File: src/rtl/serial_sum_sched.sv
// Scheduler and clock master for the bit-serial adder: bclk/lrclk generation,
// round-robin operand issue (one op per frame) and tagged result return.
module serial_sum_sched #(
   parameter int unsigned W          = 32,
   parameter int unsigned N_REQ      = 4,
   parameter int unsigned CLK_DIV    = 4,
   parameter int unsigned FRAME_BITS = 64
) (
   input  logic                       clk,
   input  logic                       rst_n,
   input  logic [N_REQ-1:0]           req_valid,
   output logic [N_REQ-1:0]           req_ready,
   input  logic [2*N_REQ-1:0]         req_op,
   input  logic [W*N_REQ-1:0]         req_a,
   input  logic [W*N_REQ-1:0]         req_b,
   output logic                       bclk,
   output logic                       lrclk,
   output logic                       ser_a,
   output logic                       ser_b,
   output logic                       minus_a,
   output logic                       minus_b,
   input  logic [W-1:0]               res_p,
   output logic                       rsp_valid,
   output logic [$clog2(N_REQ)-1:0]   rsp_id,
   output logic [W-1:0]               rsp_data,
   output logic                       busy
);

   localparam int unsigned ID_W   = $clog2(N_REQ);
   localparam int unsigned DIV_W  = $clog2(CLK_DIV);
   localparam int unsigned SLOT_W = $clog2(FRAME_BITS);

   localparam logic [DIV_W-1:0]  DIV_LAST  = DIV_W'(CLK_DIV - 1);
   localparam logic [SLOT_W-1:0] SLOT_LAST = SLOT_W'(FRAME_BITS - 1);
   localparam logic [SLOT_W-1:0] SLOT_MSB  = SLOT_W'(1);
   localparam logic [SLOT_W-1:0] SLOT_LSB  = SLOT_W'(W);
   localparam logic [ID_W-1:0]   PTR_RST   = ID_W'(N_REQ - 1);

   logic [DIV_W-1:0]  div_q, div_d;
   logic [SLOT_W-1:0] slot_q, slot_d, slot_nxt;
   logic              bclk_q, bclk_d, lrclk_q, lrclk_d;
   logic [ID_W-1:0]   ptr_q, ptr_d, id_q, id_d, pid_q, pid_d;
   logic              act_q, act_d, pend_q, pend_d;
   logic [W-1:0]      a_q, a_d, b_q, b_d;
   logic [1:0]        op_q, op_d;
   logic              ser_a_q, ser_a_d, ser_b_q, ser_b_d;
   logic              minus_a_q, minus_a_d, minus_b_q, minus_b_d;
   logic [N_REQ-1:0]  req_ready_q, req_ready_d;
   logic              rsp_valid_q, rsp_valid_d;
   logic [ID_W-1:0]   rsp_id_q, rsp_id_d;
   logic [W-1:0]      rsp_data_q, rsp_data_d;
   logic              busy_q, busy_d;

   logic              tick;
   logic              gnt_found;
   logic [ID_W-1:0]   gnt_id;
   int unsigned       idx;

   assign tick     = (div_q == DIV_LAST);
   assign slot_nxt = (slot_q == SLOT_LAST) ? '0 : slot_q + 1'b1;

   // Round-robin search starting just after the last grant.
   always_comb begin
      gnt_found = 1'b0;
      gnt_id    = '0;
      idx       = 0;
      for (int unsigned i = 1; i <= N_REQ; i++) begin
         idx = (32'(ptr_q) + i) % N_REQ;
         if (!gnt_found && req_valid[ID_W'(idx)]) begin
            gnt_found = 1'b1;
            gnt_id    = ID_W'(idx);
         end
      end
   end

   always_comb begin
      div_d       = tick ? '0 : div_q + 1'b1;
      slot_d      = slot_q;
      bclk_d      = bclk_q;
      lrclk_d     = lrclk_q;
      ptr_d       = ptr_q;
      id_d        = id_q;
      pid_d       = pid_q;
      act_d       = act_q;
      pend_d      = pend_q;
      a_d         = a_q;
      b_d         = b_q;
      op_d        = op_q;
      ser_a_d     = ser_a_q;
      ser_b_d     = ser_b_q;
      minus_a_d   = minus_a_q;
      minus_b_d   = minus_b_q;
      req_ready_d = '0;
      rsp_valid_d = 1'b0;
      rsp_id_d    = rsp_id_q;
      rsp_data_d  = rsp_data_q;

      if (tick) bclk_d = ~bclk_q;

      // Falling bclk edge: next slot, frame start, serial bit shift.
      if (tick && bclk_q) begin
         slot_d  = slot_nxt;
         ser_a_d = 1'b0;
         ser_b_d = 1'b0;
         if (slot_nxt == '0) begin
            lrclk_d = ~lrclk_q;
            pend_d  = act_q;
            pid_d   = id_q;
            act_d   = gnt_found;
            if (gnt_found) begin
               req_ready_d[gnt_id] = 1'b1;
               a_d   = req_a[32'(gnt_id)*W +: W];
               b_d   = req_b[32'(gnt_id)*W +: W];
               op_d  = req_op[32'(gnt_id)*2 +: 2];
               id_d  = gnt_id;
               ptr_d = gnt_id;
            end else begin
               a_d  = '0;
               b_d  = '0;
               op_d = 2'b00;
            end
         end else if (slot_nxt <= SLOT_LSB) begin
            ser_a_d = a_q[W-1];
            ser_b_d = b_q[W-1];
            a_d     = {a_q[W-2:0], 1'b0};
            b_d     = {b_q[W-2:0], 1'b0};
            // The adder latches the old result on this edge, so minus switches only now.
            if (slot_nxt == SLOT_MSB) begin
               minus_a_d = (op_q == 2'b10);
               minus_b_d = (op_q == 2'b01);
            end
         end
      end

      // Rising bclk edge inside slot 1: previous frame's result is stable.
      if (tick && !bclk_q && slot_q == SLOT_MSB && pend_q) begin
         rsp_valid_d = 1'b1;
         rsp_id_d    = pid_q;
         rsp_data_d  = res_p;
         pend_d      = 1'b0;
      end

      busy_d = act_d | pend_d;
   end

   always_ff @(posedge clk or negedge rst_n) begin
      if (!rst_n) begin
         div_q       <= '0;
         slot_q      <= '0;
         bclk_q      <= 1'b0;
         lrclk_q     <= 1'b0;
         ptr_q       <= PTR_RST;
         id_q        <= '0;
         pid_q       <= '0;
         act_q       <= 1'b0;
         pend_q      <= 1'b0;
         a_q         <= '0;
         b_q         <= '0;
         op_q        <= 2'b00;
         ser_a_q     <= 1'b0;
         ser_b_q     <= 1'b0;
         minus_a_q   <= 1'b0;
         minus_b_q   <= 1'b0;
         req_ready_q <= '0;
         rsp_valid_q <= 1'b0;
         rsp_id_q    <= '0;
         rsp_data_q  <= '0;
         busy_q      <= 1'b0;
      end else begin
         div_q       <= div_d;
         slot_q      <= slot_d;
         bclk_q      <= bclk_d;
         lrclk_q     <= lrclk_d;
         ptr_q       <= ptr_d;
         id_q        <= id_d;
         pid_q       <= pid_d;
         act_q       <= act_d;
         pend_q      <= pend_d;
         a_q         <= a_d;
         b_q         <= b_d;
         op_q        <= op_d;
         ser_a_q     <= ser_a_d;
         ser_b_q     <= ser_b_d;
         minus_a_q   <= minus_a_d;
         minus_b_q   <= minus_b_d;
         req_ready_q <= req_ready_d;
         rsp_valid_q <= rsp_valid_d;
         rsp_id_q    <= rsp_id_d;
         rsp_data_q  <= rsp_data_d;
         busy_q      <= busy_d;
      end
   end

   assign bclk      = bclk_q;
   assign lrclk     = lrclk_q;
   assign ser_a     = ser_a_q;
   assign ser_b     = ser_b_q;
   assign minus_a   = minus_a_q;
   assign minus_b   = minus_b_q;
   assign req_ready = req_ready_q;
   assign rsp_valid = rsp_valid_q;
   assign rsp_id    = rsp_id_q;
   assign rsp_data  = rsp_data_q;
   assign busy      = busy_q;

endmodule

File: config.mk
export PLATFORM = ihp-sg13g2
export DESIGN_NAME = serial_sum_sched
export DESIGN_NICKNAME = d
export VERILOG_FILES = /design/src/rtl/serial_sum_sched.sv
export SDC_FILE = /design/constraint.sdc
export NUM_CORES = 1
export LEC_CHECK = 0
export BUFFER_PORTS_ARGS = -buffer_cell sg13g2_buf_4
export CORE_ASPECT_RATIO = 1.75
export CORE_MARGIN = 20
export CORE_UTILIZATION = 44
export DETAILED_ROUTE_END_ITERATION = 6
export PLACE_DENSITY_LB_ADDON = 0.08
export SKIP_CTS_REPAIR_TIMING = 1
export SLEW_MARGIN = 10
export SYNTH_ARGS = -nofsm -noshare
export SYNTH_HDL_FRONTEND = slang
export SYNTH_SLANG_ARGS = --single-unit
File: constraint.sdc
create_clock -name clk -period 1.6 [get_ports clk]
set_clock_uncertainty 0.15 [all_clocks]
set_input_delay 0.08 -clock clk [delete_from_list [all_inputs] [get_ports clk]]
set_output_delay 0.08 -clock clk [all_outputs]
set_load 0.02 [all_outputs]
# Word level (Yosys, flattened, before mapping)
# Index checks and enable logic that the tools add are counted.
[word_totals]
register_bits = 128
latch_bits = 0
mem_bits_rw = 0
rom_bits = 0
input_bits = 302
out_inout_bits = 46
word_cells = 105
mem_count = 0
[classes]
addsub = 6
multipliers = 0
div_mod_pow = 0
order_cmp = 7
eq_ne = 6
n_shift = 3
n_mux = 40
bitwise_logic = 4
reduce_logical = 18
[ops]
columns = ["operator", "count"]
rows = [
  ["$shiftx A128 B8 Y32", 2],
  ["$mux W32", 6],
  ["$mux W1", 19],
  ["$lt A2 B3 Y1 const B", 5],
  ["$eq A6 B1 Y1 const B", 2],
  ["$mux W2", 6],
  ["$mux W4", 3],
  ["$bmux W1 S2", 4],
  ["$logic_and A1 B1 Y1", 8],
  ["$shiftx A8 B4 Y2", 1],
  ["$add A2 B1 Y2 const B", 3],
  ["$add A6 B1 Y6 const B", 1],
  ["$eq A6 B6 Y1 const B", 1],
  ["$le A6 B6 Y1 const B", 1],
  ["$logic_not A6 Y1", 1],
  ["$mux W6", 1],
  ["$add A2 B2 Y2 const B", 2],
  ["$eq A2 B2 Y1 const B", 2],
  ["$logic_not A1 Y1", 4],
  ["$reduce_and A2 Y1", 2],
  ["$reduce_and A4 Y1", 1],
  ["$not A1 Y1", 3],
  ["$reduce_and A3 Y1", 1],
  ["$demux W1 S2", 1],
  ["other kinds (4)", 4],
]

# Logic depth before layout (Yosys ltp)
# Gate-level depths: netlist of the first run.
[logic_depth]
depth_word = 20
mapped_depth = 10
depth_no_buf = 6

# Worst setup path after synthesis of the first run
# OpenSTA, ideal clock, no wires.
[synth_path]
path_type = "reg2reg"
from = "reg bclk_q, in the netlist bclk"
to = "reg op_q[1]"
setup_ns = 0.118
arrival_ns = 1.331
required_time_ns = 1.332
setup_slack_ns = 0.001
stages_incl_launch_ff = 11
path_buffers = 4
synth_period_minus_slack_ns = 1.599
path_cell_list = "dfrbpq_1 -> nand3_1 -> buf_2 -> or4_1 -> a21oi_2 -> nor2b_1 -> buf_4 -> buf_16 -> buf_8 -> a22oi_1 -> nand2_1"
[synth_between]
elab_chain_cells = 2
[synth_lines]
columns = ["element", "line", "rtl"]
rows = [
  ["start: declaration", "41", "logic bclk_q, bclk_d, lrclk_q, lrclk_d;"],
  ["start signal: assignment", "172", "bclk_q <= bclk_d;"],
  ["$logic_and A1 B1 Y1", "101", "if (tick && bclk_q) begin"],
  ["$reduce_and A2 Y1 (no line)", "--", ""],
  ["end signal: assignment", "181", "op_q <= op_d;"],
  ["end: declaration", "45", "logic [1:0] op_q, op_d;"],
]
# Every way passes these cells.
# A chain may end at the register's enable or synchronous reset.

# Worst setup path after layout of the first run
[layout_path]
from = "in req_valid[0]"
to = "reg a_q[25]"
[layout_between]
elab_chain_cells = 15
word_cells_on_any_way = 25
cone_classes = "shift: 1; mux: 18; reduce/logical: 6"
[layout_lines]
columns = ["element", "line", "rtl"]
rows = [
  ["start: declaration", "11", "input logic [N_REQ-1:0] req_valid,"],
  ["$bmux W1 S2", "69", "if (!gnt_found && req_valid[ID_W'(idx)]) begin"],
  ["$mux W1 (not written as such)", "69", ""],
  ["$mux W1", "69", ""],
  ["$logic_not A1 Y1", "69", ""],
  ["$logic_and A1 B1 Y1", "69", ""],
  ["$mux W1", "69", ""],
  ["$logic_not A1 Y1", "69", ""],
  ["$logic_and A1 B1 Y1", "69", ""],
  ["$mux W1", "69", ""],
  ["$logic_not A1 Y1", "69", ""],
  ["$logic_and A1 B1 Y1", "69", ""],
  ["$mux W2", "69", ""],
  ["$shiftx A128 B8 Y32", "112", "a_d = req_a[32'(gnt_id)*W +: W];"],
  ["$mux W32 (*)", "110", "if (gnt_found) begin"],
  ["$mux W32 (*)", "105", "if (slot_nxt == '0) begin"],
  ["end signal: assignment", "157", "a_q <= '0;"],
  ["end signal: assignment", "179", "a_q <= a_d;"],
  ["end: declaration", "44", "logic [W-1:0] a_q, a_d, b_q, b_d;"],
]
# Mark *: on every way between the ends. The rest lies on a longest branch, timed or not. The select of a mux whose other input is x is not followed.

==> out/results.txt, run 1 <==
status = finished, violations left
failing checks = hold timing, fanout limit
Die Wd = 168 µm
Worst EP required = 1.69 ns
endpoint kind of the worst setup timing path = register
final setup vio count = 0
Tot Pwr = 9.79 mW
worst reg2reg path depth = 9
via count = 7830
Die Span Y = 264 µm
Hold Path Origin = req_a[108]
Clk pin slew, worst setup/hold paths = 0.02 ns
number of top-level pins = 348
number of max-cap violations = 0
WP buf/inv = 5
Worst R2R End = a_q[25]
unrepaired setup endpoints after global routing = true
Crit path depth = 11
clk buf depth = 3
fin worst setup slack = 0.0336 ns
hold path cells = 4
drt total wl = 44300 µm
TritonCTS Sinks = 128
sequence of cells on the critical path = dlygate4sd3_1, buf_4, nand2b_1, a21oi_1, nor3_2, buf_8, buf_8, buf_2, mux2_1, a22oi_1, nand2_1
Hold WS = -0.124 ns
Syn Area/Cell = 20.2 µm²
post-synthesis sequential area ratio = 0.499
initial core utilization = 0.451
Finished Layout Cells = 1312
main combinational cell family by area after synthesis = multiplexers
count leader, synth = mux2_1
DRT Pass-1 Iters = 4
Max Fclk = 638 MHz
DRT Metal2 WL = 22600 µm
routed len/inst = 33.8 µm
global-route wire length before repair = 52800 µm
most frequent CP cell = buf_8
IO buf count = 347
reg2reg setup slack = 0.06 ns
Post-DP HPWL = 29700 µm
nets@finish = 1616
final slew viol count = 0
Post-Synthesis Cells = 622
CP arrival = 1.66 ns
placed insts = 1043
layout cell share with drive strength beyond 1 = 0.344
cell taking the most area after synthesis = dfrbpq_1
Max VDD drop = 8.52 mV
area grow syn2layout = 86.2%
Compound-Gate Fraction of Synth Area = 0.119
max-fanout violation count = 1
slowest stage cell, crit path = dlygate4sd3_1
tap cells = 0
crit path kind = input port to register
Post-DRT Antenna Nets = 0
WHS Endpoint = a_q[12]
synth top area cells = dfrbpq_1 (50%), mux2_1 (25%), a22oi_1 (11%), nand2_1 (4.9%), buf_1 (1.8%)
top cells by count, synth = mux2_1 (173), a22oi_1 (128), dfrbpq_1 (128)
mux cell area share after synthesis = 0.250
worst hold-check path type = input port to register
post-synth top area share = 0.499
Worst Max-Slew Pin Slew = 0.278 ns
Post-DP Area = 0.0182 mm²
Via-to-Cell Ratio = 5.97
register bit count reported by yosys = 128
largest net degree at the start of global routing = 17
final hold vios = 66
Final Instance Area = 0.0234 mm²
htree depth = 5
Metal4 wire length = 1720 µm
Post-Syn Nets = 924
Simple-Gate Fraction of Synth Area = 0.0731
initial detailed-routing violation count = 480
die area = 0.0442 mm²
initial antenna violation count = 0
worst-skew pair later-pin latency = 0.36 ns
Synth Cell Area = 0.0126 mm²
kind of start point of the critical path = input port
number of remaining DRC errors = 0
Lkg Pwr = 610 nW
vias in the first global route = 7200
Final period util = 0.979
synth unique cells = 27
CTS tree = done
Syn. warnings = 1
root buffer cell = buf_8
row count = 58
antenna diode count = 0
XOR/XNOR share of the synthesized area = 0.0104
pre-CTS setup slack = 0.0128 ns
max_slew headroom = 0.889
power density cells = 419 mW/mm²
gr ovfl total = 0
core area = 0.0279 mm²
Period minus WS final = 1.57 ns
FF-to-FF Start = ptr_q[0]
Crit path largest cell delay = 0.38 ns
ys flop type = dfrbpq_1
Final Wtd Congestion = 0.647
Tot GR Track Use = 0.107
worst-path fanout max = 8
CTS buffer count = 49
Detail Route Metal3 WL = 20000 µm
cell family with most CP delay = buffers and inverters
==> worst max-delay path by stage <==
stage | slack [ns] | from | to
floorplan | 0.0009 | bclk | op_q[1]
global placement | 0.03 | div_q[1] | b_q[5]
detailed placement | 0.01 | div_q[1] | a_q[26]
CTS | -0.02 | slot_q[2] | b_q[5]
global route | -0.05 | ptr_q[0] | b_q[16]
finish | 0.03 | req_valid[0] | a_q[25]
==> registers in the layout, summed over array words and instances, names as in the netlist, 2 cells and up <==
name and flops:
a_q 32, b_q 32, rsp_data 32, slot_q 6, req_ready 4, div_q 2, id_q 2, op_q 2
pid_q 2, ptr_q 2, rsp_id 2
==> cells by family (layout without fill, tap and decap cells) <==
logic type,after synthesis,in the layout
buf+inv,55,745
flops,128,128
xor+xnor,9,9
mux,173,173
simple gates,118,118
compound gates,139,139
==> worst min-delay path, delay by kind of cell <==
| family | cells | cell delay, ns |
|---|---|---|
| muxes | 1 | 0.09 |
| and+or+nand+nor | 1 | 0.04 |
| buffers and inverters | 1 | 0.06 |
| AOI/OAI and AO/OA | 1 | 0.06 |
==> where the power goes <==
group	switching, mW	internal, mW	total [mW]
Clock	1.17	2.96	4.13
Sequential	0.0117	4.16	4.17
Combinational	0.457	1.04	1.50
Total	1.64	8.15	9.79
==> area by class of cell <==
cell class | instances | area [µm²]
clock buffer | 49 | 1500
fill | 807 | 4500
inverter | 3 | 16.3
multi-input combinational | 439 | 5720
sequential | 128 | 6270
timing repair buffer | 693 | 9880
==> metal layers <==
layer / GRT usage / share of wire / vias up
Metal1: - / - / 3826
Metal4: 0.000619 / 0.039 / 0
Metal5: 0 / 0 / -
Metal2: 0.251 / 0.51 / 3769
Metal3: 0.186 / 0.45 / 235
==> through the flow <==
stage,util,TNS [ns]
finish,0.839,0
global route,0.839,-0.160
CTS,0.706,-0.0712
detailed placement,0.652,0
global placement,0.652,0
floorplan,-,0
==> cell usage in the layout, fill, tap and decap left out, drive strengths merged <==
cell type / synthesis / layout
buf: 52 / 523
dlygate4sd3: 0 / 219
mux2: 173 / 173
a22oi: 128 / 128
dfrbpq: 128 / 128
nand2: 84 / 84
nor2: 10 / 10
xnor2: 7 / 7
a21oi: 6 / 6
nor2b: 5 / 5
o21ai: 4 / 4
nor3: 4 / 4
inv: 3 / 3
nand3: 3 / 3
nand2b: 3 / 3
nor4: 3 / 3
xor2: 2 / 2
and2: 2 / 2
or4: 1 / 1
or2: 1 / 1
a21o: 1 / 1
nand3b: 1 / 1
and3: 1 / 1
Note: power is estimated with default switching activity, not from simulation.
==> run 2: changes to the inputs <==
- ABC_AREA: unset -> 1
- CORE_UTILIZATION: 44 -> 47
==> run 2 against run 1 <==
Compared with the run above:
- the run ends with hold timing, fanout limit, setup timing unresolved
- wire length increased by 41%
- area after synthesis grew 20%
- sequential power is 2% higher
- critical path type is now register to register
- largest cell class unchanged
==> out/results.txt, run 2 <==
FF-to-FF Start = ptr_q[0]
TritonCTS Sinks = 128
Final Wtd Congestion = 0.634
Die Span Y = 277 µm
Post-Syn Nets = 1349
Worst R2R End = b_q[14]
most frequent cells in the layout = buf_4 (359), dlygate4sd3_1 (257), nand2_1 (168)
layout cell share with drive strength beyond 1 = 0.370
Synth Cell Area = 0.0150 mm²
register bit count reported by yosys = 128
initial core utilization = 0.483
nets@finish = 2135
Post-Synthesis Cells = 1047
synth unique cells = 31
endpoint kind of the worst setup timing path = register
Clk pin slew, worst setup/hold paths = 0.03 ns
Final Instance Area = 0.0277 mm²
die area = 0.0485 mm²
gr ovfl total = 0
vias in the first global route = 8902
XOR/XNOR share of the synthesized area = 0.00676
max_slew headroom = 0.899
core area = 0.0311 mm²
Post-DP Area = 0.0210 mm²
Via-to-Cell Ratio = 6.34
initial antenna violation count = 0
Simple-Gate Fraction of Synth Area = 0.351
max-fanout violation count = 1
number of remaining DRC errors = 0
most common cell after layout, fill and taps aside = buf_4
count leader, synth = nand2_1
Syn. warnings = 1
CTS tree = done
Die Wd = 175 µm
crit path kind = register to register
routed len/inst = 34.1 µm
final hold vios = 4
DRT Pass-1 Iters = 5
reg2reg setup slack = -0.37 ns
failing checks = hold timing, fanout limit, setup timing
final slew viol count = 0
Tot GR Track Use = 0.121
Hold WS = -0.0168 ns
Worst Max-Slew Pin Slew = 0.254 ns
post-synthesis sequential area ratio = 0.417
Max VDD drop = 8.73 mV
worst-skew pair later-pin latency = 0.37 ns
worst setup path startpoint = ptr_q[0]
ys flop type = dfrbpq_1
CP arrival = 2.04 ns
row count = 61
largest net degree at the start of global routing = 17
Post-DP HPWL = 36800 µm
top cells by count, synth = nand2_1 (230), dfrbpq_1 (128), nand3_1 (112)
Finished Layout Cells = 1831
worst-path fanout max = 8
number of max-cap violations = 0
final setup vio count = 66
clk buf depth = 3
kind of start point of the critical path = register
Lkg Pwr = 615 nW
Period minus WS final = 1.97 ns
post-synth top area share = 0.417
worst reg2reg path depth = 19
CTS buffer count = 49
global-route wire length before repair = 65200 µm
Max Fclk = 507 MHz
status = finished, violations left
via count = 11600
Tot Pwr = 10.3 mW
htree depth = 5
tap cells = 0
IO buf count = 347
synth top area cells = dfrbpq_1 (42%), nand2_1 (11%), nand3_1 (6.8%), nor2b_1 (5.8%), a22oi_1 (4.4%)
initial detailed-routing violation count = 1264
fin worst setup slack = -0.372 ns
placed insts = 1505
pre-CTS setup slack = -0.320 ns
Compound-Gate Fraction of Synth Area = 0.0940
root buffer cell = buf_8
antenna diode count = 0
power density cells = 372 mW/mm²
main combinational cell family by area after synthesis = simple AND/OR/NAND/NOR gates
Final period util = 1.23
cell taking the most area after synthesis = dfrbpq_1
Post-DRT Antenna Nets = 0
Syn Area/Cell = 14.4 µm²
Util after Layout = 0.889
unrepaired setup endpoints after global routing = true
mux cell area share after synthesis = 0.0386
critical path endpoint = b_q[14]
worst hold-check path type = input port to register
area grow syn2layout = 83.9%
drt total wl = 62500 µm
Worst EP required = 1.67 ns
number of top-level pins = 348
## run 2: worst min-delay path by stage
| stage | start | end | cells past startpoint |
|---|---|---|---|
| floorplan | rst_n | a_q[0] | 0 |
| global placement | lrclk | lrclk | 1 |
| detailed placement | lrclk | lrclk | 1 |
| CTS | res_p[25] | rsp_data[25] | 2 |
| global route | req_a[87] | a_q[23] | 7 |
| finish | req_a[53] | a_q[21] | 7 |
## run 2: per-layer routing
| metal | wire length (µm) | vias to the layer above | GRT usage | part of all wire |
|---|---|---|---|---|
| Metal1 | - | 5141 | - | - |
| Metal3 | 22800 | 916 | 0.171 | 0.36 |
| Metal2 | 31300 | 5541 | 0.327 | 0.50 |
| Metal4 | 8380 | 16 | 0.00454 | 0.13 |
| Metal5 | 70 | - | 0 | 0.0011 |
## run 2: where the power goes
part	internal (mW)	switching (mW)
sequential	4.24	0.0165
combinational	1.10	0.702
clock	2.96	1.27
total	8.30	1.98
## run 2: final cells by class
| cell class | instances | area (µm²) |
|---|---|---|
| clock buffer | 49 | 1500 |
| sequential | 128 | 6280 |
| fill | 775 | 3450 |
| timing repair buffer | 810 | 11800 |
| multi-input combinational | 794 | 7760 |
| inverter | 50 | 316 |
## run 2: cells by family after synthesis
kind of cell	after synthesis
muxes	32
xor gates and xnor gates	7
DFF	128
buffers and inverters	125
AOI/OAI and AO/OA	143
and+or+nand+nor	612
## run 2: stage by stage
step	TNS [ns]	hold slack, ns
after floorplan	0	0.0270
after CTS	-16.99	-0.267
after global routing	-25.27	-0.00672
after detailed placement	-15.89	0.125
final	-17.78	-0.0168
after global placement	-14.43	0.120
## run 2: worst max-delay path, stage by stage (launching register included)
cell and delay, ns:
dfrbpq_2 0.20, buf_8 0.09, inv_16 0.03, nor2_2 0.08, nor2_2 0.07, nand2_2 0.04, nand2_2 0.06, nor2_2 0.08
inv_1 0.04, nand2_1 0.05, nor2b_2 0.13, buf_8 0.10, buf_8 0.08, buf_1 0.11, nand3_1 0.15, nand2_1 0.09
nor2_2 0.05, nor2b_2 0.06, nor2b_1 0.05, nor2b_1 0.11
==> run 3: changes to the inputs <==
- CORE_ASPECT_RATIO: 1.75 -> unset
- CORE_MARGIN: 20 -> unset
==> run 3 against run 2 <==
Compared with the run above:
- first-iteration DRC count decreased by 3.3%
- setup slack improved by 0.049 ns
- maximum frequency up 2.5%
- the run still ends with hold timing, fanout limit, setup timing unresolved
- die area down 5.6%
- wire length fell by 2.5%
==> out/results.txt, run 3 (synthesized netlist as in run 2, its figures left out) <==
status = finished, violations left
failing checks = hold timing, fanout limit, setup timing
Hold WS = -0.0431 ns
final hold vios = 8
unrepaired setup endpoints after global routing = true
number of remaining DRC errors = 0
Tot GR Track Use = 0.123
Post-DP Area = 0.0209 mm²
Flop pwr share = 0.415
kind of start point of the critical path = register
max_slew headroom = 0.899
DRT Pass-1 Iters = 5
most frequent cells in the layout = buf_4 (369), dlygate4sd3_1 (266), nand2_1 (202)
power density cells = 374 mW/mm²
htree depth = 5
antenna diode count = 0
crit path kind = register to register
routed len/inst = 33.3 µm
Clk pin slew, worst setup/hold paths = 0.03 ns
core area = 0.0310 mm²
CTS buffer count = 49
initial antenna violation count = 0
layout cell share with drive strength beyond 1 = 0.342
final setup vio count = 69
Die Wd = 214 µm
worst-skew pair later-pin latency = 0.37 ns
area grow syn2layout = 82.9%
global-route wire length before repair = 64000 µm
worst hold-check path type = input port to register
nets@finish = 2132
number of max-cap violations = 0
gr ovfl total = 0
Setup TNS = -15.73 ns
via count = 11400
endpoint kind of the worst setup timing path = register
Final period util = 1.20
Final Instance Area = 0.0275 mm²
number of top-level pins = 348
Clk network pwr share = 0.410
vias in the first global route = 9036
fillcell total = 820
largest net degree at the start of global routing = 17
Post-DRT Antenna Nets = 0
final slew viol count = 0
initial core utilization = 0.484
Via-to-Cell Ratio = 6.24
Max Fclk = 520 MHz
IO buf count = 347
Final Wtd Congestion = 0.639
TritonCTS Sinks = 128
Gate power share = 0.175
Worst EP required = 1.68 ns
Lkg Pwr = 611 nW
Die Span Y = 214 µm
Period minus WS final = 1.92 ns
FF+latch area = 0.00627 mm²
root buffer cell = buf_8
Pint = 8.30 mW
Post-DP HPWL = 35500 µm
clk buf depth = 3
worst-path fanout max = 8
switching part of the total power = 0.192
tap cells = 0
initial detailed-routing violation count = 1222
Max VDD drop = 14.7 mV
row count = 46
CTS tree = done
Net Switching = 1.97 mW
die area = 0.0457 mm²
max-fanout violation count = 1
CP arrival = 2.00 ns
drt total wl = 60900 µm
most common cell after layout, fill and taps aside = buf_4
pre-CTS setup slack = -0.343 ns
Worst Max-Slew Pin Slew = 0.253 ns
Multi-input gate area = 0.00755 mm²
fin worst setup slack = -0.324 ns
[run 3: layer usage]
metal   wire length, µm  track usage
Metal3            23200        0.190
Metal4             6760      0.00135
Metal2            30800        0.315
Metal5              160            0
[run 3: worst max-delay path, cell delays in order (launching register included)]
cell and delay, ns:
dfrbpq_2 0.19, buf_8 0.10, xnor2_1 0.10, nor2_2 0.07
nor3_1 0.15, nand2_2 0.08, buf_1 0.08, nand2_2 0.06
buf_2 0.12, buf_4 0.14, buf_8 0.09, nand3_1 0.10
nand2_1 0.09, nor2_1 0.05, nor2b_1 0.07, nor2b_1 0.04
nor2b_1 0.11
[run 3: path summary, 6_finish.rpt]
path	from	cells after the start	slack, ns	endpoint
max in group asynchronous	rst_n	4	0.57	ptr_q[0]
worst max-delay path	ptr_q[0]	16	-0.32	b_q[10]
worst min register to register	lrclk	1	0.13	lrclk
min in group asynchronous	rst_n	3	0.31	b_q[1]
worst max register to register	ptr_q[0]	16	-0.32	b_q[10]
worst min-delay path	req_a[100]	7	-0.04	a_q[4]
[run 3: power by group through the flow]
stage               clock network, mW  logic, mW  registers [mW]
floorplan                           0      0.431            4.31
global placement                    0       1.11            4.28
detailed placement                  0       1.12            4.29
CTS                              4.18       1.13            4.26
global route                     4.36       1.88            4.26
finish                           4.21       1.80            4.26
[run 3: metrics by stage]
stage,instances,total power [mW],hold WS (ns),utilization
2_1_floorplan,1047,4.74,0.0270,-
3_3_place_gp,1502,5.40,0.119,0.674
3_5_place_dp,1503,5.41,0.122,0.675
4_1_cts,1552,9.57,-0.266,0.723
5_1_grt,1828,10.5,-0.00200,0.886
6_report,1828,10.3,-0.0431,0.886
[run 3: final cells by class]
cell class	instances	area share
multi-input cells	794	0.275
inverters	50	0.0116
repair buffers	807	0.431
clock buffers	49	0.0547
flip-flops and latches	128	0.228
